This run uses the IHP SG13G2 PDK with a modified .lib file. The gates' delay, capacitance and power values were changed, so the results differ from those of the original IHP SG13G2. The other PDK files (.lef, .gds, wire RC) are unchanged.

File: src/rtl/gray_step_arbiter_pkg.sv
// Shared definitions for the gray step arbiter: Gray code table, FSM states,
// requester indices and the single-step Gray successor function.
package gray_step_arbiter_pkg;

  // Gray codes in counting order
  localparam logic [2:0] G0 = 3'b000;
  localparam logic [2:0] G1 = 3'b001;
  localparam logic [2:0] G2 = 3'b011;
  localparam logic [2:0] G3 = 3'b010;
  localparam logic [2:0] G4 = 3'b110;
  localparam logic [2:0] G5 = 3'b111;
  localparam logic [2:0] G6 = 3'b101;
  localparam logic [2:0] G7 = 3'b100;

  typedef enum logic [1:0] {
    StIdle = 2'd0,
    StRun  = 2'd1,
    StDone = 2'd2
  } state_e;

  localparam logic ReqIdx0 = 1'b0;
  localparam logic ReqIdx1 = 1'b1;

  function automatic logic [2:0] gray_next(input logic [2:0] code);
    logic [2:0] nxt;
    case (code)
      G0:      nxt = G1;
      G1:      nxt = G2;
      G2:      nxt = G3;
      G3:      nxt = G4;
      G4:      nxt = G5;
      G5:      nxt = G6;
      G6:      nxt = G7;
      G7:      nxt = G0;
      default: nxt = G0;
    endcase
    return nxt;
  endfunction

endpackage

File: src/rtl/gray_step_arbiter_if.sv
// Requester-facing bus of the gray step arbiter: requests, step counts, abort,
// and the grant/status/counter outputs.
interface gray_step_arbiter_if #(
  parameter int unsigned STEP_W = 4
);
  logic [1:0]        Req;
  logic [STEP_W-1:0] Steps0;
  logic [STEP_W-1:0] Steps1;
  logic              Abort;
  logic [1:0]        Gnt;
  logic              Busy;
  logic              Done;
  logic              Aborted;
  logic [2:0]        Output;
  logic              Overflow;

  modport master (
    output Req, Steps0, Steps1, Abort,
    input  Gnt, Busy, Done, Aborted, Output, Overflow
  );

  modport slave (
    input  Req, Steps0, Steps1, Abort,
    output Gnt, Busy, Done, Aborted, Output, Overflow
  );
endinterface

File: src/rtl/gray_step_arbiter_gray3_core.sv
// 3-bit Gray counter core: advances one code per enabled cycle and flags the
// 100->000 wrap combinationally.
module gray3_core
  import gray_step_arbiter_pkg::*;
(
  input  logic       Clk,
  input  logic       Reset,
  input  logic       En,
  output logic [2:0] Output,
  output logic       Wrap
);

  logic [2:0] code_q, code_d;

  always_comb begin
    code_d = code_q;
    if (En) begin
      code_d = gray_next(code_q);
    end
  end

  always_ff @(posedge Clk) begin
    if (Reset) begin
      code_q <= G0;
    end else begin
      code_q <= code_d;
    end
  end

  assign Output = code_q;
  assign Wrap   = En && (code_q == G7);

endmodule

File: src/rtl/gray_step_arbiter.sv
// Round-robin arbiter sharing one Gray counter core between two requesters;
// each transaction advances the counter a latched number of steps.
module gray_step_arbiter
  import gray_step_arbiter_pkg::*;
#(
  parameter int unsigned STEP_W = 4
) (
  input logic                Clk,
  input logic                Reset,
  gray_step_arbiter_if.slave bus
);

  state_e            state_q, state_d;
  logic [1:0]        gnt_q, gnt_d;
  logic              ptr_q, ptr_d;
  logic [STEP_W-1:0] rem_q, rem_d;
  logic              aborted_q, aborted_d;
  logic              overflow_q;

  logic              core_en;
  logic              core_wrap;
  logic [2:0]        core_code;

  logic              winner;
  logic [STEP_W-1:0] win_steps;

  // On a tie the requester that did not win last time goes first
  always_comb begin
    if (bus.Req == 2'b11) begin
      winner = ~ptr_q;
    end else if (bus.Req[ReqIdx1]) begin
      winner = ReqIdx1;
    end else begin
      winner = ReqIdx0;
    end
    win_steps = (winner == ReqIdx1) ? bus.Steps1 : bus.Steps0;
  end

  always_comb begin
    state_d   = state_q;
    gnt_d     = gnt_q;
    ptr_d     = ptr_q;
    rem_d     = rem_q;
    aborted_d = aborted_q;
    core_en   = 1'b0;
    unique case (state_q)
      StIdle: begin
        if (bus.Req != 2'b00) begin
          ptr_d     = winner;
          gnt_d     = 2'b01 << winner;
          rem_d     = win_steps;
          aborted_d = 1'b0;
          state_d   = (win_steps != '0) ? StRun : StDone;
        end
      end
      StRun: begin
        // Abort wins over the final step: no advance in the abort cycle
        if (bus.Abort) begin
          aborted_d = 1'b1;
          state_d   = StDone;
        end else begin
          core_en = 1'b1;
          rem_d   = rem_q - 1'b1;
          if (rem_q == STEP_W'(1)) begin
            state_d = StDone;
          end
        end
      end
      StDone: begin
        state_d   = StIdle;
        gnt_d     = 2'b00;
        aborted_d = 1'b0;
      end
      default: begin
        state_d = StIdle;
        gnt_d   = 2'b00;
      end
    endcase
  end

  always_ff @(posedge Clk) begin
    if (Reset) begin
      state_q    <= StIdle;
      gnt_q      <= 2'b00;
      ptr_q      <= 1'b1;
      rem_q      <= '0;
      aborted_q  <= 1'b0;
      overflow_q <= 1'b0;
    end else begin
      state_q    <= state_d;
      gnt_q      <= gnt_d;
      ptr_q      <= ptr_d;
      rem_q      <= rem_d;
      aborted_q  <= aborted_d;
      overflow_q <= overflow_q | core_wrap;
    end
  end

  gray3_core u_core (
    .Clk    (Clk),
    .Reset  (Reset),
    .En     (core_en),
    .Output (core_code),
    .Wrap   (core_wrap)
  );

  assign bus.Gnt      = gnt_q;
  assign bus.Busy     = (state_q != StIdle);
  assign bus.Done     = (state_q == StDone);
  assign bus.Aborted  = aborted_q;
  assign bus.Output   = core_code;
  assign bus.Overflow = overflow_q;

endmodule
File: src/flat_wrapper.sv
// flat-port wrapper written by rule: the top's interface ports become plain ports
module gray_step_arbiter_flat import gray_step_arbiter_pkg::*;
#(
  parameter int unsigned STEP_W = 4
)
  (Clk, Reset, bus_Req, bus_Steps0, bus_Steps1, bus_Abort, bus_Gnt, bus_Busy, bus_Done, bus_Aborted, bus_Output, bus_Overflow);
  gray_step_arbiter_if #(.STEP_W(STEP_W)) bus_i ();
  input logic Clk;
  input logic Reset;
  input wire logic [$bits(bus_i.Req)-1:0] bus_Req;
  input wire logic [$bits(bus_i.Steps0)-1:0] bus_Steps0;
  input wire logic [$bits(bus_i.Steps1)-1:0] bus_Steps1;
  input wire logic [$bits(bus_i.Abort)-1:0] bus_Abort;
  output wire logic [$bits(bus_i.Gnt)-1:0] bus_Gnt;
  output wire logic [$bits(bus_i.Busy)-1:0] bus_Busy;
  output wire logic [$bits(bus_i.Done)-1:0] bus_Done;
  output wire logic [$bits(bus_i.Aborted)-1:0] bus_Aborted;
  output wire logic [$bits(bus_i.Output)-1:0] bus_Output;
  output wire logic [$bits(bus_i.Overflow)-1:0] bus_Overflow;
  assign bus_i.Req = bus_Req;
  assign bus_i.Steps0 = bus_Steps0;
  assign bus_i.Steps1 = bus_Steps1;
  assign bus_i.Abort = bus_Abort;
  assign bus_Gnt = bus_i.Gnt;
  assign bus_Busy = bus_i.Busy;
  assign bus_Done = bus_i.Done;
  assign bus_Aborted = bus_i.Aborted;
  assign bus_Output = bus_i.Output;
  assign bus_Overflow = bus_i.Overflow;
  gray_step_arbiter #(.STEP_W(STEP_W)) u_core (.Clk(Clk), .Reset(Reset), .bus(bus_i));
endmodule
File: config.mk
export PLATFORM = ihp-sg13g2
export DESIGN_NAME = gray_step_arbiter_flat
export DESIGN_NICKNAME = d
export VERILOG_FILES = /design/src/rtl/gray_step_arbiter_pkg.sv /design/src/rtl/gray_step_arbiter_if.sv /design/src/rtl/gray_step_arbiter_gray3_core.sv /design/src/rtl/gray_step_arbiter.sv /design/src/flat_wrapper.sv
export SDC_FILE = /design/constraint.sdc
export NUM_CORES = 1
export LEC_CHECK = 0
export BUFFER_PORTS_ARGS = -buffer_cell sg13g2_buf_2
export CAP_MARGIN = 20
export CORE_MARGIN = 30
export CORE_UTILIZATION = 25
export CTS_CLUSTER_DIAMETER = 40
export DETAILED_ROUTE_END_ITERATION = 16
export GPL_TIMING_DRIVEN = 1
export LIB_FILES = /design/modified/sg13g2_stdcell_typ_1p20V_25C.lib
export SETUP_SLACK_MARGIN = 0.15
export SYNTH_ARGS = -nofsm -noshare
export SYNTH_HDL_FRONTEND = slang
export SYNTH_SLANG_ARGS = --single-unit
File: constraint.sdc
create_clock -name Clk -period 0.9 [get_ports Clk]
set_input_delay 0.135 -clock Clk [delete_from_list [all_inputs] [get_ports Clk]]
set_output_delay 0.135 -clock Clk [all_outputs]
set_load 0.02 [all_outputs]
File: ihp-sg13g2_excerpts/config.mk
# Excerpt of ihp-sg13g2/config.mk
# The design's config.mk overrides what is set with ?=.
export DONT_USE_CELLS += \
sg13g2_lgcp_1 \
sg13g2_sighold \
sg13g2_slgcp_1 \
sg13g2_dfrbp_2
export IO_PLACER_V ?= Metal2
export IO_PLACER_H ?= Metal3
export MIN_ROUTING_LAYER    ?= Metal2
export MAX_ROUTING_LAYER    ?= Metal5
File: ihp-sg13g2_excerpts/tech.lef
# Excerpt of ihp-sg13g2/lef/sg13g2_tech.lef
LAYER Metal2
  TYPE ROUTING ;
  DIRECTION VERTICAL ;
  PITCH 0.48 ;
  WIDTH 0.20 ;
END Metal2
LAYER Metal3
  TYPE ROUTING ;
  DIRECTION HORIZONTAL ;
  PITCH 0.42 ;
  WIDTH 0.20 ;
END Metal3
LAYER Metal4
  TYPE ROUTING ;
  DIRECTION VERTICAL ;
  PITCH 0.48 ;
  WIDTH 0.20 ;
END Metal4
LAYER Metal5
  TYPE ROUTING ;
  DIRECTION HORIZONTAL ;
  PITCH 0.42 ;
  WIDTH 0.20 ;
END Metal5
# Excerpt of ihp-sg13g2/lef/sg13g2_stdcell.lef
SITE CoreSite
  CLASS CORE ;
  SIZE 0.48 BY 3.78 ;
END CoreSite
File: ihp-sg13g2_excerpts/setRC.tcl
# Excerpt of ihp-sg13g2/setRC.tcl
# kohm/um and pF/um, for estimates until the routed wires are extracted.
set_layer_rc -layer Metal2 -resistance 2.53519E-03 -capacitance 1.69121E-04
set_layer_rc -layer Metal3 -resistance 1.54329E-03 -capacitance 1.82832E-04
set_layer_rc -layer Metal4 -resistance 6.31424E-04 -capacitance 1.66454E-04
set_layer_rc -layer Metal5 -resistance 6.84051E-04 -capacitance 8.57431E-05
set_wire_rc -signal -resistance 2.07259E-03 -capacitance 1.73072E-04
set_wire_rc -clock -resistance 2.48603E-03 -capacitance 1.44812E-04
File: ihp-sg13g2_excerpts/modified/cells.lib
/* modified .lib: these are not the original PDK's values */
/* Excerpt of the modified library that the flow read. Cells: for some kinds of gate, the type with
   the most total area after synthesis (run 1). It also covers part of the worst setup path after
   layout (run 1). Some of that path's arcs have their delay table, with only the index points near
   the path's slews and loads. The other tables are samples, cut to their first index points.
   Everything else is left out. */
/* /design/modified/sg13g2_stdcell_typ_1p20V_25C.lib (modified) */
library (sg13g2_stdcell_typ_1p20V_25C) {
  delay_model : table_lookup;
  capacitive_load_unit (1,pf);
  leakage_power_unit : "1pW";
  time_unit : "1ns";
  voltage_unit : "1V";
  nom_voltage : 1.2;
  power_lut_template (POWER_7x7ds1) {
    variable_1 : input_transition_time;
    variable_2 : total_output_net_capacitance;
  }
  lu_table_template (TIMING_DELAY_7x7ds1) {
    variable_1 : input_net_transition;
    variable_2 : total_output_net_capacitance;
  }
  power_lut_template (passive_POWER_7x1ds1) {
    variable_1 : input_transition_time;
  }
  cell (sg13g2_a21oi_1) {
    area : 9.072;
    cell_leakage_power : 165.992;
    pin (Y) {
      direction : "output";
      function : "!((A1*A2)+B1)";
      timing () {
        related_pin : "A1";
        timing_sense : negative_unate;
        timing_type : combinational;
        cell_rise (TIMING_DELAY_7x7ds1) {
          index_1 ("0.0186, 0.0966, 0.174");
          index_2 ("0.001, 0.0234");
          values ( \
            "0.0300225, 0.11437", \
            "0.0464946, 0.135144", \
            "0.0555114, 0.152609" \
          );
        }
      }
      internal_power () {
        related_pin : "B1";
        rise_power (POWER_7x7ds1) {
          index_1 ("0.0186, 0.0966, 0.174");
          index_2 ("0.001, 0.0234, 0.039");
          values ( \
            "0.00295441, 0.00354387, 0.00348949", \
            "0.0028761, 0.00321601, 0.00327929", \
            "0.00307897, 0.00311517, 0.00319356" \
          );
        }
      }
    }
    pin (A1) {
      direction : "input";
      capacitance : 0.00235086;
      rise_capacitance : 0.00232902;
      fall_capacitance : 0.0023727;
    }
    pin (A2) {
      direction : "input";
      capacitance : 0.0023786;
      rise_capacitance : 0.00241474;
      fall_capacitance : 0.00234246;
    }
    pin (B1) {
      direction : "input";
      capacitance : 0.00224507;
      rise_capacitance : 0.00230006;
      fall_capacitance : 0.00219008;
    }
  }
  cell (sg13g2_and3_1) {
    area : 12.7008;
    cell_leakage_power : 394.521;
    pin (X) {
      direction : "output";
      function : "(A*B*C)";
      timing () {
        related_pin : "A";
        timing_sense : positive_unate;
        timing_type : combinational;
        cell_rise (TIMING_DELAY_7x7ds1) {
          index_1 ("0.0186, 0.0966");
          index_2 ("0.001, 0.0234, 0.039");
          values ( \
            "0.0719203, 0.132406, 0.167577", \
            "0.09736, 0.158254, 0.193655" \
          );
        }
      }
    }
    pin (A) {
      direction : "input";
      capacitance : 0.00192715;
      rise_capacitance : 0.00192174;
      fall_capacitance : 0.00193255;
    }
    pin (B) {
      direction : "input";
      capacitance : 0.00191095;
      rise_capacitance : 0.00194296;
      fall_capacitance : 0.00187894;
    }
    pin (C) {
      direction : "input";
      capacitance : 0.00191708;
      rise_capacitance : 0.00195822;
      fall_capacitance : 0.00187595;
    }
  }
  cell (sg13g2_buf_1) {
    area : 7.2576;
    pin (X) {
      direction : "output";
      function : "A";
      timing () {
        related_pin : "A";
        timing_sense : positive_unate;
        timing_type : combinational;
        cell_rise (TIMING_DELAY_7x7ds1) {
          index_1 ("0.0186, 0.0966");
          index_2 ("0.001, 0.0234");
          values ( \
            "0.0367787, 0.0853331", \
            "0.061401, 0.110429" \
          );
        }
      }
    }
    pin (A) {
      direction : "input";
      capacitance : 0.00196915;
      rise_capacitance : 0.00199468;
      fall_capacitance : 0.00194362;
    }
  }
  cell (sg13g2_buf_2) {
    area : 9.072;
    pin (X) {
      direction : "output";
      function : "A";
      timing () {
        related_pin : "A";
        timing_sense : positive_unate;
        timing_type : combinational;
        cell_rise (TIMING_DELAY_7x7ds1) {
          index_1 ("0.0186, 0.0966");
          index_2 ("0.001, 0.0468, 0.078");
          values ( \
            "0.0414905, 0.0933895, 0.125776", \
            "0.0691962, 0.121895, 0.154246" \
          );
        }
      }
    }
    pin (A) {
      direction : "input";
      capacitance : 0.00227876;
      rise_capacitance : 0.00231681;
      fall_capacitance : 0.0022407;
    }
  }
  cell (sg13g2_buf_8) {
    area : 23.5872;
    cell_leakage_power : 1738.65;
    pin (X) {
      direction : "output";
      function : "A";
    }
    pin (A) {
      direction : "input";
      capacitance : 0.00745223;
      rise_capacitance : 0.0075767;
      fall_capacitance : 0.00732777;
    }
  }
  cell (sg13g2_dfrbpq_1) {
    area : 48.9888;
    cell_leakage_power : 781.089;
    pin (Q) {
      direction : "output";
      function : "IQ";
    }
    pin (CLK) {
      direction : "input";
      capacitance : 0.0026312;
      rise_capacitance : 0.00282088;
      fall_capacitance : 0.00240989;
      internal_power () {
        rise_power (passive_POWER_7x1ds1) {
          index_1 ("0.0186, 0.0966");
          values ( \
            "0.0183377, 0.0176964" \
          );
        }
      }
    }
    pin (D) {
      direction : "input";
      capacitance : 0.00134864;
      rise_capacitance : 0.00133905;
      fall_capacitance : 0.00135823;
    }
    pin (RESET_B) {
      direction : "input";
      capacitance : 0.00483233;
      rise_capacitance : 0.00484176;
      fall_capacitance : 0.00482446;
    }
    ff (IQ,IQN) {
      clear : "RESET_B'";
      clocked_on : "CLK";
      next_state : "D";
    }
  }
  cell (sg13g2_dfrbpq_2) {
    area : 50.8032;
    pin (Q) {
      direction : "output";
      function : "IQ";
      timing () {
        related_pin : "CLK";
        timing_sense : non_unate;
        timing_type : rising_edge;
        cell_rise (TIMING_DELAY_7x7ds1) {
          index_1 ("0.0186, 0.0966");
          index_2 ("0.001, 0.0468");
          values ( \
            "0.139008, 0.198573", \
            "0.170173, 0.229732" \
          );
        }
      }
    }
    pin (CLK) {
      direction : "input";
      capacitance : 0.00264011;
      rise_capacitance : 0.00283012;
      fall_capacitance : 0.00241842;
    }
    pin (D) {
      direction : "input";
      capacitance : 0.00135212;
      rise_capacitance : 0.00134266;
      fall_capacitance : 0.00136158;
    }
    pin (RESET_B) {
      direction : "input";
      capacitance : 0.00487418;
      rise_capacitance : 0.00488403;
      fall_capacitance : 0.00486599;
    }
    ff (IQ,IQN) {
      clear : "RESET_B'";
      clocked_on : "CLK";
      next_state : "D";
    }
  }
  cell (sg13g2_inv_1) {
    area : 5.4432;
    cell_leakage_power : 171.999;
    pin (Y) {
      direction : "output";
      function : "!(A)";
      timing () {
        related_pin : "A";
        timing_sense : negative_unate;
        timing_type : combinational;
        cell_rise (TIMING_DELAY_7x7ds1) {
          index_1 ("0.0186, 0.0966, 0.174");
          index_2 ("0.001, 0.0234");
          values ( \
            "0.0123388, 0.0509381", \
            "0.0239, 0.0764274", \
            "0.0296756, 0.096618" \
          );
        }
      }
    }
    pin (A) {
      direction : "input";
      capacitance : 0.00249468;
      rise_capacitance : 0.0025397;
      fall_capacitance : 0.00244967;
    }
  }
  cell (sg13g2_mux2_1) {
    area : 18.144;
    cell_leakage_power : 500.068;
    pin (X) {
      direction : "output";
      function : "(!S*A0)+(S*A1)";
      timing () {
        related_pin : "A0";
        timing_sense : positive_unate;
        timing_type : combinational;
        cell_rise (TIMING_DELAY_7x7ds1) {
          index_1 ("0.0186, 0.0966, 0.174");
          index_2 ("0.001, 0.0234, 0.039");
          values ( \
            "0.0458799, 0.0868911, 0.112669", \
            "0.0665036, 0.107708, 0.133542", \
            "0.0805379, 0.122261, 0.148178" \
          );
        }
      }
    }
    pin (A0) {
      direction : "input";
      capacitance : 0.00286397;
      rise_capacitance : 0.0029077;
      fall_capacitance : 0.00282022;
    }
    pin (A1) {
      direction : "input";
      capacitance : 0.00297115;
      rise_capacitance : 0.00301471;
      fall_capacitance : 0.00292759;
    }
    pin (S) {
      direction : "input";
      capacitance : 0.00520182;
      rise_capacitance : 0.00524949;
      fall_capacitance : 0.00515415;
    }
  }
  cell (sg13g2_nand2b_1) {
    area : 9.072;
    cell_leakage_power : 239.229;
    pin (Y) {
      direction : "output";
      function : "!(!A_N*B)";
      timing () {
        related_pin : "A_N";
        timing_sense : positive_unate;
        timing_type : combinational;
        cell_rise (TIMING_DELAY_7x7ds1) {
          index_1 ("0.0186, 0.0966, 0.174");
          index_2 ("0.001, 0.0234, 0.039");
          values ( \
            "0.0432346, 0.0975773, 0.1337", \
            "0.0709161, 0.125733, 0.16201", \
            "0.0883743, 0.143692, 0.179912" \
          );
        }
      }
    }
    pin (A_N) {
      direction : "input";
      capacitance : 0.00224218;
      rise_capacitance : 0.0022721;
      fall_capacitance : 0.00221226;
    }
    pin (B) {
      direction : "input";
      capacitance : 0.00302537;
      rise_capacitance : 0.00314371;
      fall_capacitance : 0.00290704;
    }
  }
  cell (sg13g2_nor4_1) {
    area : 10.8864;
    cell_leakage_power : 196.531;
    pin (Y) {
      direction : "output";
      function : "!(A+B+C+D)";
      timing () {
        related_pin : "A";
        timing_sense : negative_unate;
        timing_type : combinational;
        cell_rise (TIMING_DELAY_7x7ds1) {
          index_1 ("0.0186, 0.0966");
          index_2 ("0.001, 0.0234");
          values ( \
            "0.110076, 0.363472", \
            "0.134103, 0.388239" \
          );
        }
      }
    }
    pin (A) {
      direction : "input";
      capacitance : 0.00241927;
      rise_capacitance : 0.00239144;
      fall_capacitance : 0.00244708;
    }
    pin (B) {
      direction : "input";
      capacitance : 0.00243243;
      rise_capacitance : 0.00242503;
      fall_capacitance : 0.00243982;
    }
    pin (C) {
      direction : "input";
      capacitance : 0.00240759;
      rise_capacitance : 0.0024188;
      fall_capacitance : 0.00239637;
    }
    pin (D) {
      direction : "input";
      capacitance : 0.0022944;
      rise_capacitance : 0.00236881;
      fall_capacitance : 0.00221999;
    }
  }
  cell (sg13g2_o21ai_1) {
    area : 9.072;
    cell_leakage_power : 236.817;
    pin (Y) {
      direction : "output";
      function : "!((A1+A2)*B1)";
      timing () {
        related_pin : "A1";
        timing_sense : negative_unate;
        timing_type : combinational;
        cell_rise (TIMING_DELAY_7x7ds1) {
          index_1 ("0.0186, 0.0966");
          index_2 ("0.001, 0.0234");
          values ( \
            "0.0655047, 0.219154", \
            "0.0934413, 0.250911" \
          );
        }
      }
      internal_power () {
        related_pin : "B1";
        rise_power (POWER_7x7ds1) {
          index_1 ("0.0186, 0.0966, 0.174");
          index_2 ("0.001, 0.0234");
          values ( \
            "0.00150174, 0.00195714", \
            "0.00136574, 0.00174785", \
            "0.00149723, 0.00161957" \
          );
        }
      }
    }
    pin (A1) {
      direction : "input";
      capacitance : 0.00354013;
      rise_capacitance : 0.00363739;
      fall_capacitance : 0.00344287;
    }
    pin (A2) {
      direction : "input";
      capacitance : 0.00350763;
      rise_capacitance : 0.00370392;
      fall_capacitance : 0.00331134;
    }
    pin (B1) {
      direction : "input";
      capacitance : 0.00337011;
      rise_capacitance : 0.0034646;
      fall_capacitance : 0.00327562;
    }
  }
  cell (sg13g2_or2_1) {
    area : 9.072;
    pin (X) {
      direction : "output";
      function : "(A+B)";
      timing () {
        related_pin : "B";
        timing_sense : positive_unate;
        timing_type : combinational;
        cell_rise (TIMING_DELAY_7x7ds1) {
          index_1 ("0.0186, 0.0966");
          index_2 ("0.001, 0.0234");
          values ( \
            "0.0344459, 0.0777586", \
            "0.0570006, 0.100773" \
          );
        }
      }
    }
    pin (A) {
      direction : "input";
      capacitance : 0.00219719;
      rise_capacitance : 0.00218878;
      fall_capacitance : 0.00220559;
    }
    pin (B) {
      direction : "input";
      capacitance : 0.00204444;
      rise_capacitance : 0.00209057;
      fall_capacitance : 0.00199829;
    }
  }
  cell (sg13g2_or3_1) {
    area : 12.7008;
    cell_leakage_power : 203.611;
    pin (X) {
      direction : "output";
      function : "(A+B+C)";
    }
    pin (A) {
      direction : "input";
      capacitance : 0.00230886;
      rise_capacitance : 0.00231828;
      fall_capacitance : 0.00229946;
    }
    pin (B) {
      direction : "input";
      capacitance : 0.00224959;
      rise_capacitance : 0.0022823;
      fall_capacitance : 0.00221688;
    }
    pin (C) {
      direction : "input";
      capacitance : 0.00213874;
      rise_capacitance : 0.00222446;
      fall_capacitance : 0.00205303;
    }
  }
  cell (sg13g2_tiehi) {
    area : 7.2576;
    cell_leakage_power : 80.1312;
    pin (L_HI) {
      direction : "output";
      function : "1";
    }
  }
}
(results with the modified .lib)
== The excerpt's cells in the synthesized netlist (run 1) ==
{| class="wikitable"
|+ Cells by type
! library cell !! count !! area (µm²)
|-
| dfrbpq_1 || 14 || 685.8
|-
| o21ai_1 || 11 || 99.8
|-
| a21oi_1 || 10 || 90.7
|-
| nor4_1 || 8 || 87.1
|-
| nand2b_1 || 7 || 63.5
|-
| inv_1 || 9 || 49.0
|-
| and3_1 || 3 || 38.1
|-
| or3_1 || 3 || 38.1
|-
| buf_8 || 1 || 23.6
|-
| buf_1 || 3 || 21.8
|-
| buf_2 || 2 || 18.1
|-
| mux2_1 || 1 || 18.1
|-
| or2_1 || 1 || 9.1
|-
| tiehi || 1 || 7.3
|-
| types not in the excerpt (15) || 39 || 406.4
|-
| all cells || 113 || 1,656.5
|}

== Worst setup path after layout (run 1), arc by arc ==
With extracted wires. A load is pins plus wire; the timer also models wire resistance, so a delay can differ from the table's value at that load.

* Path type: reg2out
* Clock arrival at the launching flip-flop: 0.1272 ns

{| class="wikitable"
|+ Arcs
! library cell !! timing arc !! edges !! wire delay to the input (ns) !! slew at the input (ns) !! load (pF) !! arc delay (ns)
|-
| dfrbpq_2 || CLK to Q || rise to rise || 0.0000 || 0.0368 || 0.0318 || 0.1860
|-
| buf_1 || A to X || rise to rise || 0.0006 || 0.0627 || 0.0194 || 0.0908
|-
| or2_1 || B to X || rise to rise || 0.0001 || 0.0644 || 0.0188 || 0.0823
|-
| buf_2 || A to X || rise to rise || 0.0001 || 0.0558 || 0.0228 || 0.0793
|}

* Arrival: 0.5669 ns
* Data required time: 0.7650 ns
* Slack: 0.1981 ns

(results with the modified .lib)
==> reports/qor.yml, run 1 <==
outcome: "complete, no violations"
gpl.final_weighted_congestion: 0.471
grt.total_usage_pct: 2.53
antenna_found_initial: 0
critical_path.reg2reg.startpoint: "u_core.state_q[0]"
floorplan.initialDensity_pct: 25.7
layout.core_utilization_pct: 30.8
antennaDiodeCount: 0
cts-buffers-inserted: 3
cell_at_the_slowest_stage_of_the_critical_path: "sg13g2_dfrbpq_2"
timing.critical_path.slowest_cell_delay_ns: 0.19
finalSetupViolCount: 0
pin_count: 22
die_h_um: 141
crit_path_cell_trace: "buf_1 > or2_1 > buf_2"
worst_pin_slew_ns: 0.197
power.leakage_uw: 0.400
layout.nets: 167
setup.worst_path.start: "u_core.state_q[0]"
hold_violations: 0
critPathMaxFanout: 8
tritoncts: "built"
cts.clk_slew.worst_paths_ns: 0.04
cap_viol_max_count: 0
cp.required_ns: 0.76
floorplan.core_area_mm2: 0.00644
well_tap_count: 0
synth_top_cells_by_count: "14 x sg13g2_dfrbpq_1, 11 x sg13g2_o21ai_1, 10 x sg13g2_a21oi_1, 9 x sg13g2_inv_1, 8 x sg13g2_nor4_1"
hold_path_class: "in -> reg"
relSlewSlack_pct: 92.1
grt_start_max_net_pins: 9
number_of_max_fanout_violations_in_the_final_report: 0
synth-warning-count: 1
die-width_um: 141
finalSetupTns_ns: 0
floorplan.rows: 21
number_of_global_route_vias_before_repair: 886
vias_per_cell: 5.72
grt_first_pass_wirelength_um: 5520
dieArea_mm2: 0.0200
cts.path.max_buffers: 2
routed_wire_length_on_metal4_um: 55
synth_top_cell_area_share_pct: 41.4
place.port_buffers: 21
detail-route-antenna-nets: 0
initialDrtViolationCount: 46
min_period_ns: 0.702
post_synthesis_average_cell_area_um2: 14.7
max_freq_mhz: 1420
worstSetupEndpointType: "primary output"
timing.critical_path.from_type: "flop"
synth_top_cell_by_area: "sg13g2_dfrbpq_1"
final_worst_path_cycle_share_pct: 78.0
synth.cell_area_mm2: 0.00166
metal3_wirelength_um: 1390
skew_ns: 0.00101
post_synth_num_cell_types: 29
cellPowerDensity_mw_per_mm2: 1070
rsz0062_at_grt: "true"
cts_sinks: 14
post_synth_main_area_contributors: "sg13g2_dfrbpq_1 41%, sg13g2_o21ai_1 6.0%, sg13g2_a21oi_1 5.5%"
timing.setup.critical_path_class: "reg -> out"
synthCells: 113
slew_viol_final: 0
synth_sequential_area_ratio_pct: 41.4
critPathArrivalTime_ns: 0.57
synth_most_common_cell: "sg13g2_dfrbpq_1"
irDropWorstVdd_uv: 4870
detail_route.wirelength.metal2_um: 2110
yosys_register_bits: 14
routedWlPerCell_um: 23.5
clk_latency_ns: 0.13
drt_pass1_iterations: 4
cts_max_level: 1
worstHoldStart: "Reset"
cts_root_buffer: "sg13g2_buf_4"
hpwlAfterDp_um: 2890
share_of_post_route_cells_with_drive_strength_above_1_pct: 21.7
routed.top_layer: "Metal5"
ys_dominant_reg_cell: "sg13g2_dfrbpq_1"
area_delta_synth_final_pct: 19.7
dr_total_vias: 869
drcViolationCount: 0
drt-total-wl_um: 3570
global_route.overflow_total: 0
worst paths after layout:
| path | slack, ns | cells past startpoint | end |
|---|---|---|---|
| worst min-delay path | 0.12 | 2 | u_core.u_core.Output[0] |
| worst max-delay path | 0.20 | 3 | bus_Busy |
| worst min register to register | 0.22 | 2 | u_core.bus.Overflow |
| worst max register to register | 0.21 | 5 | u_core.state_q[0] |
metrics by stage:
step	setup WS [ns]	power, µW	std cells	cell area (µm²)	hold WS (ns)
5_1_grt	0.145	2200	152	1980	0.113
6_report	0.198	2120	152	1980	0.118
4_1_cts	0.167	2120	150	1970	0.113
3_5_place_dp	0.159	1870	147	1920	0.213
2_1_floorplan	0.297	1790	126	1750	0.208
3_3_place_gp	0.157	1870	147	1920	0.214
logic make-up (layout without fill, tap and decap cells):
group	count (synthesis)	count (layout)	synth area share [%]
and+or+nand+nor	53	53	32.1
DFF	14	14	41.4
muxes	1	1	1.10
other	1	14	0.438
AOI/OAI and AO/OA	29	29	18.2
buffers and inverters	15	41	6.79
state kept, by name, indices dropped and copies added (netlist names):
name / flops
u_core.bus.Aborted: 1
u_core.ptr_q: 1
u_core.state_q: 2
u_core.bus.Overflow: 1
u_core.bus.Gnt: 2
u_core.u_core.Output: 3
u_core.rem_q: 4
placed cells by master (no fill, tap or decap), types with 3 or more instances in the layout:
cell type | netlist | final
sg13g2_buf_2 | 2 | 21
sg13g2_tiehi | 1 | 14
sg13g2_dfrbpq_1 | 14 | 12
sg13g2_o21ai_1 | 11 | 11
sg13g2_a21oi_1 | 10 | 10
sg13g2_inv_1 | 9 | 9
sg13g2_nor4_1 | 8 | 8
sg13g2_buf_1 | 3 | 8
sg13g2_nand2b_1 | 7 | 7
sg13g2_nand2_1 | 6 | 6
sg13g2_nor2_1 | 5 | 5
sg13g2_nand3_1 | 5 | 5
sg13g2_a221oi_1 | 5 | 5
sg13g2_and2_1 | 3 | 3
sg13g2_and3_1 | 3 | 3
sg13g2_or3_1 | 3 | 3
sg13g2_buf_4 | 0 | 3
critical path, delay by kind of cell, from the launching register on:
kind          cells  cell delay (ns)
flops             1             0.19
simple gates      1             0.08
buf+inv           2             0.17
power breakdown:
group	switching (µW)	internal (µW)
Clock	131	126
Combinational	155	149
Sequential	36.1	1520
Total	321	1800
layer usage:
metal,track usage [%],up-vias
Metal1,-,478
Metal2,6.95,371
Metal3,3.54,18
Metal4,0,2
Metal5,0,-
area by class of cell:
class,instances,area (µm²)
Fill cell,458,4460
Multi-Input combinational cell,83,851
Sequential cell,14,689
Timing Repair Buffer,29,249
Tie cell,14,102
Inverter,9,49.0
Clock buffer,3,43.5
what timing repair did:
item                                    4_1_cts  5_1_grt
setup buffers                                 0        2
hold buffers                                  0        0
endpoints found under the setup margin        2        2
gates resized for setup                       1        1
No activity file was read; power rests on OpenSTA's default activity.
==> run 2, diff against run 1 <==
- clock period: 0.9 -> 0.8 ns (I/O delays scaled with it)
(results with the modified .lib)
==> run 2 against run 1 <==
  * Worst setup slack got worse by 0.073 ns
  * Sequential share of layout area is 2.0 points lower
  * Clock power up 14%
  * Critical path depth up 3
  * Critical path type is now reg -> reg
  * Largest power group unchanged
==> reports/qor.yml, run 2 (synthesis gave the netlist of run 1 again) <==
rsz0062_at_grt: "true"  # unchanged
crit_path_cell_trace: "nor2b_2 > buf_2 > nand2b_2 > buf_1 > nand2_1 > a21oi_1"  # was buf_1 > or2_1 > buf_2
finalSetupViolCount: 0  # unchanged
regMostFlops: "u_core.rem_q"  # unchanged
die-width_um: 141  # unchanged
min_period_ns: 0.675
max_freq_mhz: 1480
timing.critical_path.slowest_cell_delay_ns: 0.16  # was 0.19 ns
dr_total_vias: 916  # was 869
drt-total-wl_um: 3710  # was 3570 µm
cp.required_ns: 0.83  # was 0.76 ns
global_route.overflow_total: 0  # unchanged
endpoint: "u_core.u_core.Output[0]"  # was bus_Busy
worst_pin_slew_ns: 0.164  # was 0.197 ns
finalPower_uw: 2450  # was 2120 µW
setup.worst_path.start: "u_core.state_q[0]"  # unchanged
critical_path.reg2reg.startpoint: "u_core.state_q[0]"  # unchanged
cts-buffers-inserted: 3  # unchanged
finalSetupTns_ns: 0  # unchanged
antenna_found_initial: 0  # unchanged
place.port_buffers: 21  # unchanged
detail-route-antenna-nets: 0  # unchanged
timing.setup.critical_path_class: "reg -> reg"  # was reg -> out
hpwlAfterDp_um: 2920  # was 2890 µm
power.leakage_uw: 0.395  # was 0.400 µW
routedWlPerCell_um: 23.3  # was 23.5 µm
grt.metal4_usage_pct: 0  # unchanged
slew_viol_final: 0  # unchanged
drcViolationCount: 0  # unchanged
irDropWorstVdd_uv: 5260  # was 4870 µV
reg2reg_setup_slack_ns: 0.12  # was 0.21 ns
drt_pass1_iterations: 4  # unchanged
mostFrequentLayoutCell: "sg13g2_buf_2"  # unchanged
cap_viol_max_count: 0  # unchanged
fin_hold_ws_ns: 0.104  # was 0.118 ns
timing.critical_path.from_type: "flop"  # unchanged
number_of_max_fanout_violations_in_the_final_report: 0  # unchanged
grt_use_metal2_pct: 7.00  # was 6.95%
fill_count: 454  # was 458
ff_to_ff_path_depth: 6  # was 5
cellPowerDensity_mw_per_mm2: 1160  # was 1070 mW/mm²
cts.clk_slew.worst_paths_ns: 0.04  # about the same
cell_at_the_slowest_stage_of_the_critical_path: "sg13g2_dfrbpq_2"  # unchanged
grt_first_pass_wirelength_um: 5750  # was 5520 µm
floorplan.core_area_mm2: 0.00644  # unchanged
critPathArrivalTime_ns: 0.71  # was 0.57 ns
cts_max_level: 1  # unchanged
area_delta_synth_final_pct: 27.4  # was 19.7%
number_of_global_route_vias_before_repair: 929  # was 886
worstSetupEndpointType: "flop"  # was primary output
gpl.final_weighted_congestion: 0.476  # was 0.471
cts_root_buffer: "sg13g2_buf_4"  # unchanged
share_of_post_route_cells_with_drive_strength_above_1_pct: 28.3  # was 21.7%
grt_busiest_layer: "Metal2"  # unchanged
cts_sinks: 14  # unchanged
hold_path_class: "in -> reg"  # unchanged
dieArea_mm2: 0.0200  # unchanged
number_of_buffers_inserted_for_hold_repair_after_clock_tree_synthesis: 0  # unchanged
clk_latency_ns: 0.13  # about the same
floorplan.initialDensity_pct: 25.7  # unchanged
final_worst_path_cycle_share_pct: 84.4
pin_count: 22  # unchanged
worstHoldStart: "Reset"  # unchanged
commonest_non_fill_non_tap_cells_in_the_layout: "23 x sg13g2_buf_2, 14 x sg13g2_tiehi, 11 x sg13g2_o21ai_1, 11 x sg13g2_buf_1, 11 x sg13g2_dfrbpq_1"  # was 21 x sg13g2_buf_2, 14 x sg13g2_tiehi, 12 x sg13g2_dfrbpq_1
skew_ns: 0.000710  # was 0.00101 ns
initialDrtViolationCount: 74  # was 46
largest_register_ff_count: 4  # unchanged
floorplan.rows: 21  # unchanged
grt_start_max_net_pins: 9  # unchanged
critPathMaxFanout: 6  # was 8
vias_per_cell: 5.76  # was 5.72
cts.path.max_buffers: 2  # unchanged
well_tap_count: 0  # unchanged
relSlewSlack_pct: 93.5  # was 92.1%
grt_use_metal3_pct: 3.66  # was 3.54%
die_h_um: 141  # unchanged
grt.total_usage_pct: 2.57  # was 2.53%
hold_violations: 0  # unchanged
outcome: "complete, no violations"  # unchanged
tritoncts: "built"  # unchanged
reg2reg_to: "u_core.u_core.Output[0]"  # was u_core.state_q[0]
fin_cells: 159  # was 152
layout.nets: 174  # was 167
worst_hold_stages: 2  # unchanged
antennaDiodeCount: 0  # unchanged
numPlacedInstances: 147  # unchanged
[run 2: cell types whose count changed in the layout (fill, tap and decap cells not counted), sizes merged]
cell,change
buf,+7
[run 2: final cells by class]
type | count | area, µm² | share of cell area [%]
Tie cell | 14 | 102 | 4.82
Sequential cell | 14 | 691 | 32.8
Inverter | 9 | 49.0 | 2.32
Clock buffer | 3 | 43.5 | 2.06
Timing Repair Buffer | 36 | 336 | 15.9
Multi-Input combinational cell | 83 | 889 | 42.1
[run 2: through the flow]
| stage | util [%] | instance area, µm² | worst slack (ns) |
|---|---|---|---|
| floorplan | - | 1750 | 0.197 |
| global route | 32.8 | 2110 | 0.0985 |
| finish | 32.8 | 2110 | 0.125 |
| global placement | 29.8 | 1920 | 0.127 |
| CTS | 32.1 | 2070 | 0.144 |
| detailed placement | 29.8 | 1920 | 0.130 |
[run 2: report_power, final]
part | internal [µW] | total, µW | switching [µW]
clock | 142 | 294 | 152
sequential | 1720 | 1750 | 39.0
combinational | 212 | 405 | 193
total | 2070 | 2450 | 384
[run 2: worst min path at each step]
| stage | endpoint | slack, ns |
|---|---|---|
| 3_5_place_dp | u_core.bus.Overflow | 0.22 |
| 6_report | u_core.bus.Aborted | 0.10 |
| 4_1_cts | u_core.bus.Aborted | 0.10 |
| 5_1_grt | u_core.bus.Aborted | 0.1 |
| 3_3_place_gp | u_core.bus.Overflow | 0.22 |
| 2_1_floorplan | u_core.bus.Aborted | 0.19 |
[run 2: per-layer routing]
layer / wire length [µm] / share of wire [%]
Metal2: 2200 / 59
Metal3: 1450 / 39
Metal4: 59 / 1.6
Metal5: 0 / 0
[run 2: repair_timing]
action / in CTS / in global routing
cloned: 0 / 0
pin swaps: 3 / 8
endpoints found under the setup margin: 9 / 14
resized for setup: 10 / 5
setup buffers: 7 / 2
[run 2: worst max-delay path: cells and delay by family (launching register included)]
family | cells | cell delay [ns]
compound gates | 1 | 0.03
buf+inv | 2 | 0.15
flops | 1 | 0.16
simple gates | 3 | 0.25
==> run 3, diff against run 2 <==
- ABC_AREA: not set -> 1
(results with the modified .lib)
==> run 3 against run 2 <==
  * Die area fell by 5.0%
  * Sequential cell count stayed put
  * Utilization rose by 0.43 points
  * Sequential power barely moved
  * Synthesized cell count grew 0.88%
  * Critical path type unchanged
  * Critical path depth is 2 higher
  * Combinational power down 6.9%
  * Register-to-register slack gained 0.07 ns
  * Area after synthesis down 8.5%
  * First-iteration DRC count shrank 55%
  * Via count is 15% lower
  * Critical endpoint is now u_core.rem_q[3]
==> reports/qor.yml, run 3 <==
vias_per_cell: 4.84  # was 5.76
metal3_wirelength_um: 1150  # was 1450 µm
routedWlPerCell_um: 19.0  # was 23.3 µm
place.port_buffers: 21  # unchanged
cap_viol_max_count: 0  # unchanged
synth_sequential_area_ratio_pct: 45.3  # was 41.4%
synthCells: 114  # was 113
mostFrequentLayoutCell: "sg13g2_inv_1"  # was sg13g2_buf_2
crit_path_cell_trace: "nand2_2 > nor2_2 > nor2_2 > a21oi_2 > inv_1 > a21oi_1 > inv_1 > a21oi_2"  # was nor2b_2 > buf_2 > nand2b_2 > buf_1 > nand2_1 > a21oi_1
timing.setup.critical_path_class: "reg -> reg"  # unchanged
grt_start_max_net_pins: 9  # unchanged
worst_pin_slew_ns: 0.110  # was 0.164 ns
regMostFlops: "u_core.rem_q"  # unchanged
grt.total_usage_pct: 2.26  # was 2.57%
floorplan.rows: 20  # was 21
relSlewSlack_pct: 95.6  # was 93.5%
synth_top_cell_by_area: "sg13g2_dfrbpq_1"  # unchanged
die_h_um: 138  # was 141 µm
antenna_found_initial: 0  # unchanged
critPathBufInv: 2  # unchanged
hpwlAfterDp_um: 2450  # was 2920 µm
final_worst_path_cycle_share_pct: 76.3  # was 84.4%
cell_at_the_slowest_stage_of_the_critical_path: "sg13g2_dfrbpq_2"  # unchanged
power.leakage_uw: 0.356  # was 0.395 µW
multi_input_area_um2: 680  # was 889 µm²
cts.clk_slew.worst_paths_ns: 0.04  # about the same
largest_register_ff_count: 4  # unchanged
hold_violations: 0  # unchanged
number_of_buffers_inserted_for_hold_repair_after_clock_tree_synthesis: 0  # unchanged
dr_total_vias: 775  # was 916
cts_max_level: 1  # unchanged
well_tap_count: 0  # unchanged
gpl.final_weighted_congestion: 0.481  # was 0.476
initialDrtViolationCount: 33  # was 74
critPathArrivalTime_ns: 0.64  # was 0.71 ns
cts_sinks: 14  # unchanged
pin_count: 22  # unchanged
seq_area_um2: 689  # was 691 µm²
post_synth_num_cell_types: 21  # was 29
worstSetupEndpointType: "flop"  # unchanged
floorplan.initialDensity_pct: 25.9  # was 25.7%
yosys_register_bits: 14  # unchanged
global_route.overflow_total: 0  # unchanged
cellPowerDensity_mw_per_mm2: 1250  # was 1160 mW/mm²
dieArea_mm2: 0.0190  # was 0.0200 mm²
layout.nets: 175  # was 174
finalSetupViolCount: 0  # unchanged
rsz0062_at_grt: "true"  # unchanged
antennaDiodeCount: 0  # unchanged
floorplan.core_area_mm2: 0.00584  # was 0.00644 mm²
synth_most_common_cell: "sg13g2_inv_1"  # was sg13g2_dfrbpq_1
routed_wire_length_on_metal4_um: 0  # was 59 µm
detail-route-antenna-nets: 0  # unchanged
die-width_um: 138  # was 141 µm
grt_first_pass_wirelength_um: 4850  # was 5750 µm
synth_top_cell_area_share_pct: 45.3  # was 41.4%
commonest_non_fill_non_tap_cells_in_the_layout: "26 x sg13g2_inv_1, 23 x sg13g2_a21oi_1, 22 x sg13g2_buf_2"  # was 23 x sg13g2_buf_2, 14 x sg13g2_tiehi, 11 x sg13g2_o21ai_1, 11 x sg13g2_buf_1, 11 x sg13g2_dfrbpq_1
critPathMaxFanout: 5  # was 6
post_synth_main_area_contributors: "sg13g2_dfrbpq_1 45%, sg13g2_a21oi_1 16%, sg13g2_inv_1 9.7%"  # was sg13g2_dfrbpq_1 41%, sg13g2_o21ai_1 6.0%, sg13g2_a21oi_1 5.5%
cp.required_ns: 0.83  # about the same
clk_latency_ns: 0.13  # about the same
max_freq_mhz: 1640  # was 1480 MHz
ys_dominant_reg_cell: "sg13g2_dfrbpq_1"  # unchanged
number_of_global_route_vias_before_repair: 818  # was 929
finalSetupTns_ns: 0  # unchanged
fin_hold_ws_ns: 0.0876  # was 0.104 ns
synth_top_cells_by_count: "27 x sg13g2_inv_1, 26 x sg13g2_a21oi_1, 14 x sg13g2_dfrbpq_1, 9 x sg13g2_nor2_1, 8 x sg13g2_nand2_1"  # was 14 x sg13g2_dfrbpq_1, 11 x sg13g2_o21ai_1, 10 x sg13g2_a21oi_1, 9 x sg13g2_inv_1, 8 x sg13g2_nor4_1
drcViolationCount: 0  # unchanged
outcome: "complete, no violations"  # unchanged
synth-warning-count: 1  # unchanged
timing.critical_path.slowest_cell_delay_ns: 0.17  # was 0.16 ns
timing.critical_path.from_type: "flop"  # unchanged
detail_route.wirelength.metal2_um: 1900  # was 2200 µm
fill_count: 402  # was 454
synth.cell_area_mm2: 0.00152  # was 0.00166 mm²
share_of_post_route_cells_with_drive_strength_above_1_pct: 25.6  # was 28.3%
irDropWorstVdd_uv: 7150  # was 5260 µV
hold_path_class: "in -> reg"  # unchanged
cts_root_buffer: "sg13g2_buf_4"  # unchanged
cts.path.max_buffers: 2  # unchanged
number_of_max_fanout_violations_in_the_final_report: 0  # unchanged
drt-total-wl_um: 3040  # was 3710 µm
skew_ns: 0.00230  # was 0.000710 ns
min_period_ns: 0.610  # was 0.675 ns
tritoncts: "built"  # unchanged
area_delta_synth_final_pct: 28.0  # was 27.4%
post_synthesis_average_cell_area_um2: 13.3  # was 14.7 µm²
cts-buffers-inserted: 3  # unchanged
critical_path.top_delay_family: "simple AND/OR/NAND/NOR gates"  # unchanged
slew_viol_final: 0  # unchanged
drt_pass1_iterations: 4  # unchanged
## run 3: changes by cell type in the layout (fill, tap and decap cells not counted), sizes merged, moves of 5 or more
cell / delta
inv: +19
nand2b: -6
nor4: -8
nor2: +5
a221oi: -5
a21oi: +18
o21ai: -7
buf: -5
## run 3: path summary, 6_finish.rpt
path	depth (start not counted)	from	slack, ns	to
setup / recovery	8	u_core.state_q[0]	0.19	u_core.rem_q[3]
hold / removal	2	Reset	0.09	u_core.rem_q[2]
setup reg to reg	8	u_core.state_q[0]	0.19	u_core.rem_q[3]
hold reg to reg	2	u_core.bus.Overflow	0.22	u_core.bus.Overflow
## run 3: stage by stage
step	area (µm²)	util (%)	power (µW)	setup slack [ns]	cells
5_1_grt	1940	33.2	2520	0.143	160
3_5_place_dp	1820	31.1	2120	0.135	150
6_report	1940	33.2	2420	0.190	160
4_1_cts	1870	32.0	2400	0.165	154
2_1_floorplan	1610	-	2010	0.179	127
3_3_place_gp	1820	31.1	2120	0.132	150
## run 3: cell families after synthesis
group	after synthesis	synth area share (%)
compound gates	34	21.7
simple gates	34	19.8
buf+inv	29	10.9
flops	14	45.3
xor+xnor	2	1.92
other cells	1	0.479
## run 3: worst reg2reg max path, stage by stage (launching register included)
cell and delay (ns):
sg13g2_dfrbpq_2 0.17, sg13g2_nand2_2 0.05, sg13g2_nor2_2 0.08, sg13g2_nor2_2 0.07, sg13g2_a21oi_2 0.04, sg13g2_inv_1 0.02, sg13g2_a21oi_1 0.04, sg13g2_inv_1 0.02
sg13g2_a21oi_2 0.03
## run 3: what timing repair did
action | 4_1_cts | 5_1_grt
pin swaps | 1 | 4
resized for setup | 1 | 7
setup buffers | 1 | 6
setup endpoints to repair | 5 | 10
## run 3: per-layer routing
metal / track usage (%) / share of wire, %
Metal3: 3.45 / 38
Metal5: 0 / 0
Metal2: 5.86 / 62
Metal4: 0 / 0
## run 3: power by group
part	switching (µW)	internal [µW]
combinational	200	177
clock	139	141
sequential	35.6	1730
## run 3: final cells by class
type / count / area share [%]
multi-input cells: 70 / 35.1
tie cells: 14 / 5.24
clock buffers: 3 / 2.25
flip-flops and latches: 14 / 35.5
inverters: 28 / 8.23
repair buffers: 31 / 13.7
